==> config.mk <==
export PLATFORM = ihp-sg13g2
export DESIGN_NAME = aes_key_sched_ctrl
export DESIGN_NICKNAME = d
export VERILOG_FILES = /design/src/rtl/aes_key_sched_ctrl.sv
export SDC_FILE = /design/constraint.sdc
export NUM_CORES = 1
export LEC_CHECK = 0
export BUFFER_PORTS_ARGS = -buffer_cell sg13g2_buf_2
export CAP_MARGIN = 20
export CORE_MARGIN = 30
export CORE_UTILIZATION = 55
export CTS_CLUSTER_SIZE = 5
export DETAILED_ROUTE_END_ITERATION = 7
export PLACE_DENSITY = 0.91
export SLEW_MARGIN = 25
export SYNTH_ARGS = -nofsm -noshare
export SYNTH_HDL_FRONTEND = slang
export SYNTH_SLANG_ARGS = --single-unit
==> constraint.sdc <==
create_clock -name clk -period 1.4 [get_ports clk]
set_input_delay 0.14 -clock clk [delete_from_list [all_inputs] [get_ports clk]]
set_output_delay 0.14 -clock clk [all_outputs]
set_load 0.005 [all_outputs]
==> src/rtl/aes_key_sched_ctrl.sv <==
// ---------------------------------------------------------------------------
// aes_key_sched_ctrl
//
// Sequencer for the pipelined AES-256 key-expansion engine. It buffers one
// pending 256-bit cipher key and waits until the cipher core is idle before
// rekeying. It then loads the two 128-bit halves into the expander, pulses
// the expansion start and times the expansion. After that it flags the
// round-key bank as valid.
//
// Ports
//   clk, rst       : clock, synchronous active-high reset
//   key_in         : new cipher key ([255:128] = round key 0, [127:0] = rk 1)
//   key_in_valid   : requester offers key_in
//   key_in_ready   : pending buffer empty (transfer on valid && ready)
//   cipher_busy    : cipher core mid-block, round keys must not change
//   ke_key         : 128-bit key bus to the expander
//   ke_load0/1     : expander load strobes for round key 0 / round key 1
//   ke_enable      : one-cycle expansion start
//   rk_valid       : round-key bank complete and stable
//   rk_done        : one-cycle pulse when rk_valid rises
//   key_gen        : count of completed expansions (wraps)
//   busy           : controller is rekeying (not IDLE and not READY)
// ---------------------------------------------------------------------------
module aes_key_sched_ctrl #(
    parameter int EXP_CYCLES = 28,
    parameter int GEN_W      = 4
) (
    input  logic               clk,
    input  logic               rst,
    input  logic [255:0]       key_in,
    input  logic               key_in_valid,
    output logic               key_in_ready,
    input  logic               cipher_busy,
    output logic [127:0]       ke_key,
    output logic               ke_load0,
    output logic               ke_load1,
    output logic               ke_enable,
    output logic               rk_valid,
    output logic               rk_done,
    output logic [GEN_W-1:0]   key_gen,
    output logic               busy
);

    localparam int CNT_W = (EXP_CYCLES > 1) ? $clog2(EXP_CYCLES) : 1;
    localparam logic [CNT_W-1:0] CNT_LAST = CNT_W'(EXP_CYCLES - 1);

    typedef enum logic [2:0] {
        S_IDLE   = 3'd0,
        S_WAIT   = 3'd1,
        S_LOAD0  = 3'd2,
        S_LOAD1  = 3'd3,
        S_START  = 3'd4,
        S_EXPAND = 3'd5,
        S_READY  = 3'd6
    } state_t;

    state_t             state_q, state_d;
    logic               pend_q, pend_d;
    logic [255:0]       pend_key_q;
    logic [255:0]       load_key_q;
    logic [CNT_W-1:0]   cnt_q, cnt_d;
    logic               rk_done_q, rk_done_d;
    logic [GEN_W-1:0]   key_gen_q, key_gen_d;
    logic               accept;
    logic               leave_wait;

    assign key_in_ready = !pend_q;
    assign accept       = key_in_valid && !pend_q;
    assign leave_wait   = (state_q == S_WAIT) && (state_d == S_LOAD0);

    // Control state register
    always_ff @(posedge clk) begin
        if (rst) begin
            state_q   <= S_IDLE;
            pend_q    <= 1'b0;
            cnt_q     <= '0;
            rk_done_q <= 1'b0;
            key_gen_q <= '0;
        end else begin
            state_q   <= state_d;
            pend_q    <= pend_d;
            cnt_q     <= cnt_d;
            rk_done_q <= rk_done_d;
            key_gen_q <= key_gen_d;
        end
    end

    // Key data registers carry no reset; pend_q and the state decide whether
    // their contents are meaningful. The load copy lets a new key be accepted
    // into the pending buffer while the halves of the current key are loaded.
    always_ff @(posedge clk) begin
        if (accept) begin
            pend_key_q <= key_in;
        end
        if (leave_wait) begin
            load_key_q <= pend_key_q;
        end
    end

    // Next-state logic
    always_comb begin
        state_d   = state_q;
        cnt_d     = cnt_q;
        rk_done_d = 1'b0;
        key_gen_d = key_gen_q;

        case (state_q)
            S_IDLE: begin
                if (pend_q) state_d = S_WAIT;
            end
            S_READY: begin
                if (pend_q) state_d = S_WAIT;
            end
            S_WAIT: begin
                if (!cipher_busy) state_d = S_LOAD0;
            end
            S_LOAD0: state_d = S_LOAD1;
            S_LOAD1: state_d = S_START;
            S_START: begin
                cnt_d   = '0;
                state_d = S_EXPAND;
            end
            S_EXPAND: begin
                cnt_d = cnt_q + CNT_W'(1);
                if (cnt_q == CNT_LAST) begin
                    state_d   = S_READY;
                    rk_done_d = 1'b1;
                    key_gen_d = key_gen_q + GEN_W'(1);
                end
            end
            default: state_d = S_IDLE;
        endcase

        // Accept and WAIT->LOAD0 are mutually exclusive: an occupied buffer
        // holds ready low.
        pend_d = pend_q;
        if (accept) begin
            pend_d = 1'b1;
        end else if (leave_wait) begin
            pend_d = 1'b0;
        end
    end

    // Output decode from registered state only
    always_comb begin
        ke_key    = '0;
        ke_load0  = 1'b0;
        ke_load1  = 1'b0;
        ke_enable = 1'b0;
        rk_valid  = 1'b0;
        busy      = 1'b1;

        case (state_q)
            S_IDLE:  busy = 1'b0;
            S_READY: begin
                busy     = 1'b0;
                rk_valid = 1'b1;
            end
            S_LOAD0: begin
                ke_key   = load_key_q[255:128];
                ke_load0 = 1'b1;
            end
            S_LOAD1: begin
                ke_key   = load_key_q[127:0];
                ke_load1 = 1'b1;
            end
            S_START: ke_enable = 1'b1;
            default: ;
        endcase
    end

    assign rk_done = rk_done_q;
    assign key_gen = key_gen_q;

endmodule
==> flow_summary.json, run 1 <==
{
  "fin_crit_sh": 1.15,
  "max_freq_mhz": 623,
  "cp-start-kind": "flop",
  "drv_fanout": 1,
  "synthDistinctLibCells": 26,
  "power_density_nw_per_um2": 930,
  "grt_util_all_layers": 0.141,
  "critical_path.most_common_cell": "buf_8",
  "setup_ws_ns": -0.206,
  "cts_buffers": 123,
  "rsz0062_at_grt": "true",
  "gr-total-overflow": 0,
  "slew-limit-headroom": 0.885,
  "grt_pass1_vias": 17900,
  "netlist_area_sq_um": 38700,
  "finalNetCount": 3112,
  "finalClockSkew_ns": 0.0160,
  "port_buffers": 398,
  "required_ns": 1.26,
  "placed_cell_area_sq_um": 46700,
  "yosys-top-cells-area": "dfrbpq_1, mux2_1, a22oi_1",
  "crit_slowest_cell": "dfrbpq_2",
  "dp.cells": 2447,
  "root_buffer": "buf_8",
  "path_max_fanout": 7,
  "drive_gt1_frac": 0.227,
  "min_path_type": "in2reg",
  "fin_crit_ns": 1.61,
  "setup_viol": 129,
  "rows": 70,
  "ios": 399,
  "violations": "max-fanout violations, negative setup slack",
  "fin_hold_ws_ns": 0.0707,
  "critPathKind": "reg2out",
  "slew_violations": 0,
  "multi_input_area_sq_um": 11300,
  "clock_latency_ns": 0.43,
  "htree_num_levels": 4,
  "ys_ff_latch": 526,
  "hold_violations": 0,
  "drt_drc_violations_left": 0,
  "vias_per_cell": 6.37,
  "seqCellArea_sq_um": 25800,
  "status": "finished, violations left",
  "end_kind": "output pin",
  "route.vias.total": 18200,
  "syn_area_per_cell_sq_um": 26.5,
  "antenna_found_initial": 1,
  "ys_seq_area_frac": 0.665,
  "grt_max_degree": 17,
  "max_stage_delay_ns": 0.18,
  "finalWeightedCongestion": 0.572,
  "wirelength_microns": 120000,
  "grt_pass1_wl_microns": 165000,
  "wl_metal2_microns": 67500,
  "cts_sinks": 526,
  "dr.pass1.iters": 5,
  "ys_warn_count": 1,
  "p_total_mw": 54.2,
  "ir_worst_vdd_mv": 13.2,
  "cts_max_path_buffers": 3,
  "synth_top_area_cell": "dfrbpq_1",
  "ant_nets": 0,
  "final_cell_mix": "tiehi, dfrbpq_1, mux2_1",
  "clkTransAtPathRegs_ns": 0.02,
  "initial_core_util": 0.552,
  "drt_iter0_drc": 1779,
  "cts_tree": "done",
  "worstPathArrival_ns": 1.47,
  "metal3WireLength_microns": 39100,
  "fp.dieH_microns": 325,
  "tightest_slew_ns": 0.289,
  "crit_chain": "nand2b_2 -> nor2_2 -> buf_8 -> buf_1 -> buf_8 -> a22oi_1 -> inv_1 -> buf_2",
  "final_common_cell": "tiehi",
  "wl_metal4_microns": 13600,
  "cap_violations": 0,
  "synthCells": 1461,
  "leakage_nw": 1460,
  "core_sq_um": 70100,
  "dieArea_sq_um": 106000,
  "nWellTaps": 0,
  "netlist.area_leader.share": 0.665,
  "wl_per_cell_microns": 42.1,
  "die_w_microns": 325,
  "fillers": 1813,
  "stdcell_count": 2859,
  "hpwl_microns": 66100,
  "design_area_sq_um": 58300,
  "area_delta_synth_final_pct": 50.5
}
-- registers in the layout (all words and copies together) (netlist names) --
| register | flops |
|---|---|
| state_q | 3 |
| load_key_q | 256 |
| key_gen | 4 |
| rk_done | 1 |
| cnt_q | 5 |
| pend_q | 1 |
| pend_key_q | 256 |
-- worst paths after layout --
kind,cells after the start,slack [ns],to,start
max,8,-0.21,ke_key[26],state_q[2]
min,5,0.07,state_q[0],cipher_busy
max reg2reg,7,0.08,load_key_q[209],state_q[2]
min reg2reg,1,0.31,load_key_q[29],pend_key_q[29]
-- cells in the mapped netlist --
library cell / count
buf_8: 2
or2_2: 1
nand2b_1: 5
nand4_1: 3
nand3_1: 3
nor3_1: 3
a22oi_1: 128
buf_2: 74
nand3b_1: 1
a21o_1: 3
nor2b_1: 4
o21ai_1: 4
a21oi_1: 10
nor4_1: 2
tiehi: 1
buf_4: 4
nor3_2: 1
buf_1: 15
nor2_1: 18
a221oi_1: 1
inv_1: 132
mux2_1: 513
dfrbpq_1: 526
nand2_1: 3
buf_16: 1
xnor2_1: 3
-- timing repair --
| item | 4_1_cts | 5_1_grt |
|---|---|---|
| resized for setup | 88 | 65 |
| setup buffers | 15 | 9 |
| pin swaps | 86 | 28 |
| endpoints found under the setup margin | 131 | 141 |
| hold endpoints to repair | 261 | 0 |
| hold buffers | 257 | 0 |
-- metal layers --
layer,share of wire,global-route usage,vias up
Metal5,0.00026,0,-
Metal2,0.56,0.398,9088
Metal3,0.32,0.162,1276
Metal4,0.11,0.0336,3
Metal1,-,-,7845
-- worst max-delay path: cells and delay by family (launching register included) --
kind                   cells  cell delay [ns]
AOI/OAI and AO/OA          1             0.08
DFF                        1             0.18
buffers and inverters      5             0.52
and+or+nand+nor            2             0.26
-- logic make-up after synthesis --
kind of cell | Yosys count | synth area share
flops | 526 | 0.665
other cells | 1 | 0.000187
xor+xnor | 3 | 0.00112
mux | 513 | 0.240
simple gates | 44 | 0.00989
compound gates | 146 | 0.0405
buf+inv | 228 | 0.0426
-- final cells by class --
| cell class | instances | area share |
|---|---|---|
| tie | 526 | 0.0655 |
| timing repair buffer | 837 | 0.185 |
| clock inverter | 1 | 0.0000934 |
| clock buffer | 130 | 0.100 |
| sequential | 526 | 0.442 |
| antenna | 1 | 0.0000934 |
| multi-input combinational | 706 | 0.194 |
| inverter | 132 | 0.0125 |
-- metrics by stage --
step | TNS, ns | util | setup slack [ns]
2_1_floorplan | 0 | - | 0.354
3_3_place_gp | -0.0413 | 0.667 | -0.0189
3_5_place_dp | -0.230 | 0.667 | -0.0479
4_1_cts | -31.25 | 0.823 | -0.297
5_1_grt | -34.66 | 0.831 | -0.330
6_report | -18.07 | 0.831 | -0.206
-- power by group --
| part | switching [mW] | internal (mW) |
|---|---|---|
| Sequential | 2.48 | 26.6 |
| Combinational | 2.28 | 3.60 |
| Clock | 5.90 | 13.3 |
| Total | 10.7 | 43.5 |
No activity file was read; power rests on OpenSTA's default activity.
==> run 2, diff against run 1 <==
--- a/config.mk
+++ b/config.mk
@@ -12,6 +12,7 @@
 export CTS_CLUSTER_SIZE = 5
 export DETAILED_ROUTE_END_ITERATION = 7
 export PLACE_DENSITY = 0.91
+export SETUP_SLACK_MARGIN = 0.3
 export SLEW_MARGIN = 25
 export SYNTH_ARGS = -nofsm -noshare
 export SYNTH_HDL_FRONTEND = slang
==> run 2 against run 1 <==
Against the previous run: the flow still finishes with violations (max-fanout violations, negative setup slack); highest routed layer unchanged; critical path type unchanged; critical endpoint is now ke_key[75]; sequential cell count unchanged; largest power group unchanged; largest cell class unchanged; fmax down 2.9%; cell count up 0.80%.
==> flow_summary.json, run 2 (synthesized netlist as in run 1, its figures left out) <==
{
  "status": "finished, violations left",
  "violations": "max-fanout violations, negative setup slack",
  "fp.dieH_microns": 325,
  "finalWeightedCongestion": 0.572,
  "required_ns": 1.26,
  "fin_crit_sh": 1.18,
  "hpwl_microns": 66100,
  "dieArea_sq_um": 106000,
  "rows": 70,
  "cap_violations": 0,
  "hold_violations": 0,
  "setup_tns_ns": -20.03,
  "fin_crit_ns": 1.65,
  "placed_cell_area_sq_um": 46700,
  "drv_fanout": 1,
  "port_buffers": 398,
  "leakage_nw": 1410,
  "dp.cells": 2447,
  "route.vias.total": 18800,
  "grt_pass1_wl_microns": 168000,
  "cts_sinks": 526,
  "slew-limit-headroom": 0.902,
  "drive_gt1_frac": 0.247,
  "final_common_cell": "tiehi",
  "gr-total-overflow": 0,
  "startpoint": "state_q[2]",
  "drt_drc_violations_left": 0,
  "path_max_fanout": 7,
  "wl_per_cell_microns": 45.1,
  "setup_ws_ns": -0.254,
  "area_delta_synth_final_pct": 55.0,
  "core_sq_um": 70100,
  "setup_viol": 129,
  "reg.largest.list": "load_key_q x256, pend_key_q x256, cnt_q x5",
  "grt_pass1_vias": 18100,
  "power_density_nw_per_um2": 918,
  "max_freq_mhz": 604,
  "antenna_found_initial": 1,
  "nWellTaps": 0,
  "tightest_slew_ns": 0.247,
  "min_path_type": "in2reg",
  "wirelength_microns": 130000,
  "cts_buffers": 123,
  "min_from": "cipher_busy",
  "pre_cts_slack_ns": -0.0479,
  "vias_per_cell": 6.53,
  "slew_violations": 0,
  "rr_startpoint": "state_q[2]",
  "clkTransAtPathRegs_ns": 0.02,
  "finalNetCount": 3135,
  "rsz0062_at_grt": "true",
  "cts_max_path_buffers": 3,
  "cp-start-kind": "flop",
  "design_area_sq_um": 60000,
  "die_w_microns": 325,
  "p_total_mw": 55.1,
  "grt_max_degree": 17,
  "worstPathArrival_ns": 1.51,
  "cts_tree": "done",
  "drt_iter0_drc": 2018,
  "root_buffer": "buf_8",
  "final_cell_mix": "tiehi, dfrbpq_1, mux2_1",
  "clock_latency_ns": 0.43,
  "end_kind": "output pin",
  "critPathKind": "reg2out",
  "dr.pass1.iters": 5,
  "grt_util_all_layers": 0.144,
  "stdcell_count": 2882,
  "ir_worst_vdd_mv": 24.5,
  "initial_core_util": 0.552,
  "finalClockSkew_ns": 0.0179,
  "htree_num_levels": 4,
  "ant_nets": 0,
  "ios": 399
}
[run 2: cell count changes in the layout (fill, tap and decap cells not counted), sizes merged]
cell | previous run | this run
buf | 710 | 733
[run 2: through the flow]
step	hold WS, ns	utilization
3_5_place_dp	0.306	0.667
2_1_floorplan	0.269	-
6_report	0.0418	0.856
5_1_grt	0.0163	0.856
4_1_cts	0.0121	0.834
3_3_place_gp	0.301	0.667
[run 2: layer usage]
| metal | vias up | track usage | wire length (microns) |
|---|---|---|---|
| Metal1 | 7904 | - | - |
| Metal2 | 9520 | 0.400 | 71600 |
| Metal3 | 1399 | 0.166 | 42000 |
| Metal4 | 8 | 0.0370 | 16200 |
| Metal5 | - | 0 | 62 |
[run 2: power breakdown]
part	internal, mW	switching [mW]
Sequential	26.6	2.59
Combinational	3.94	2.52
Clock	13.3	6.13
Total	43.9	11.2
[run 2: path summary, 6_finish.rpt]
path	cells past startpoint	to	slack [ns]
max reg2reg	11	load_key_q[61]	0.07
min reg2reg	1	load_key_q[29]	0.31
min	5	state_q[0]	0.04
max	8	ke_key[75]	-0.25
[run 2: critical path: stages (launching register included)]
cell      delay (ns)
dfrbpq_2        0.18
nand2b_2        0.13
nor2_2          0.13
buf_8           0.15
buf_1           0.11
buf_8           0.09
a22oi_1         0.11
inv_1           0.08
buf_2           0.10
[run 2: area by class of cell]
type | instances | area (sq um)
sequential | 526 | 25800
timing repair buffer | 860 | 12500
multi-input combinational | 706 | 11400
fill | 1600 | 10100
clock buffer | 130 | 5850
tie | 526 | 3820
inverter | 132 | 726
clock inverter | 1 | 5.44
antenna | 1 | 5.44
[run 2: repair_timing]
action,in CTS,in global routing
pin swaps,88,28
gates cloned,0,0
resized for setup,211,136
setup buffers,23,23
hold buffers,257,0
setup endpoints to repair,525,571
hold endpoints to repair,261,0
==> run 3, diff against run 2 <==
--- a/config.mk
+++ b/config.mk
@@ -11,6 +11,7 @@
 export CORE_UTILIZATION = 55
 export CTS_CLUSTER_SIZE = 5
 export DETAILED_ROUTE_END_ITERATION = 7
+export HOLD_SLACK_MARGIN = 0.12
 export PLACE_DENSITY = 0.91
 export SETUP_SLACK_MARGIN = 0.3
 export SLEW_MARGIN = 25
==> constraint.sdc (replaced) <==
create_clock -name clk -period 1.9 [get_ports clk]
set_input_delay 0.19 -clock clk [delete_from_list [all_inputs] [get_ports clk]]
set_output_delay 0.19 -clock clk [all_outputs]
set_load 0.005 [all_outputs]
==> run 3 against run 2 <==
Against the previous run: the flow finishes with violations (max-fanout violations); power shrank 27%; global-route usage shrank 0.076 points; routed wire length shrank 6.3%; via count shrank 4.2%; setup slack gained 0.43 ns; non-clock buffer count shrank 16; clock power shrank 27%; utilization shrank 1.9 points; sequential power shrank 27%; sequential share of layout area grew 0.98 points; critical endpoint is now busy; largest power group unchanged.
==> flow_summary.json, run 3 (synthesized netlist as in run 1, its figures left out) <==
{
  "status": "finished, violations left",
  "violations": "max-fanout violations",
  "initial_core_util": 0.552,
  "ant_nets": 0,
  "finalWeightedCongestion": 0.575,
  "final_common_cell": "tiehi",
  "drt_iter0_drc": 1784,
  "fin_crit_sh": 0.910,
  "dr.pass1.iters": 5,
  "rows": 70,
  "critPathKind": "reg2out",
  "grt_max_degree": 17,
  "final_cell_mix": "tiehi, dfrbpq_1, mux2_1",
  "cts_tree": "done",
  "wl_metal2_microns": 67600,
  "end_kind": "output pin",
  "fin_crit_ns": 1.73,
  "rsz0062_at_grt": "true",
  "fin_hold_ws_ns": 0.280,
  "cts_sinks": 526,
  "cts_buffers": 123,
  "cap_violations": 0,
  "wl_metal4_microns": 14100,
  "setup_tns_ns": 0,
  "crit_slowest_cell": "dfrbpq_1",
  "grt_pass1_wl_microns": 167000,
  "clock_latency_ns": 0.43,
  "drt_drc_violations_left": 0,
  "root_buffer": "buf_8",
  "wl_per_cell_microns": 42.5,
  "route.vias.total": 18000,
  "gr-total-overflow": 0,
  "pre_cts_slack_ns": 0.420,
  "core_sq_um": 70100,
  "ir_worst_vdd_mv": 11.1,
  "leakage_nw": 1450,
  "num_antenna_cells": 0,
  "port_buffers": 398,
  "fillers": 1767,
  "dp.cells": 2441,
  "tightest_slew_ns": 0.302,
  "required_ns": 1.71,
  "cts_max_path_buffers": 3,
  "vias_per_cell": 6.30,
  "hpwl_microns": 66200,
  "power_density_nw_per_um2": 681,
  "grt_util_all_layers": 0.143,
  "die_w_microns": 325,
  "ios": 399,
  "dieArea_sq_um": 106000,
  "min_path_type": "in2reg",
  "hold_violations": 0,
  "worstPathArrival_ns": 1.54,
  "reg.largest.list": "load_key_q x256, pend_key_q x256, cnt_q x5",
  "area_delta_synth_final_pct": 51.5,
  "setup_viol": 0,
  "metal3WireLength_microns": 40000,
  "antenna_found_initial": 0,
  "slew_violations": 0,
  "slew-limit-headroom": 0.880,
  "finalClockSkew_ns": 0.0136,
  "finalNetCount": 3119,
  "max_stage_delay_ns": 0.18,
  "htree_num_levels": 4,
  "drv_fanout": 1,
  "grt_pass1_vias": 18200,
  "critical_path.most_common_cell": "buf_1",
  "max_freq_mhz": 578,
  "drive_gt1_frac": 0.225,
  "crit_chain": "nand2b_2 -> buf_1 -> buf_1 -> buf_1 -> buf_1 -> buf_1 -> buf_1 -> buf_1 -> buf_1 -> buf_1 -> nand3_1 -> buf_2",
  "path_max_fanout": 3,
  "fin_util": 0.837,
  "fp.dieH_microns": 325,
  "cp-start-kind": "flop",
  "clkTransAtPathRegs_ns": 0.02,
  "nWellTaps": 0,
  "wirelength_microns": 122000,
  "setup_ws_ns": 0.171,
  "stdcell_count": 2865
}
-- run 3: routing by layer --
metal / track usage / part of all wire / up-vias
Metal5: 0 / 0.00060 / -
Metal3: 0.167 / 0.33 / 1174
Metal2: 0.396 / 0.56 / 9005
Metal4: 0.0368 / 0.12 / 14
Metal1: - / - / 7855
-- run 3: layout make-up --
cell class,count,area (sq um),area share
clock inverter,1,5.44,0.0000927
timing repair buffer,844,11200,0.191
tie,526,3820,0.0650
sequential,526,25800,0.439
clock buffer,130,5850,0.0997
inverter,132,738,0.0126
multi-input combinational,706,11300,0.193
-- run 3: final timing paths --
check                               startpoint             end  slack [ns]  depth (start not counted)
worst max-delay path                state_q[2]            busy        0.17                         12
worst min-delay path              key_in_valid   pend_key_q[6]        0.28                          4
worst max register to register          pend_q  pend_key_q[57]        0.38                          5
worst min register to register  pend_key_q[58]  load_key_q[58]        0.30                          1
-- run 3: critical path: cells and delay by family (launching register included) --
kind	cells	cell delay [ns]
simple gates	2	0.22
buf+inv	10	0.73
flops	1	0.18
-- run 3: what timing repair did --
| action | 4_1_cts | 5_1_grt |
|---|---|---|
| pin swaps | 52 | 68 |
| hold buffers | 258 | 0 |
| setup buffers | 26 | 9 |
| resized for setup | 160 | 68 |
| gates cloned | 0 | 0 |
| hold endpoints to repair | 264 | 0 |
| endpoints found under the setup margin | 128 | 242 |
-- run 3: where the power goes --
group          internal [mW]  switching [mW]
clock network           9.82            4.35
registers               19.6            1.83
logic                   2.69            1.70
-- run 3: through the flow --
step / power (mW) / instance area (sq um)
after floorplan: 22.9 / 42500
after global placement: 24.1 / 46400
after detailed placement: 24.4 / 46400
after CTS: 38.8 / 58100
after global routing: 40.8 / 58700
final: 40.0 / 58700
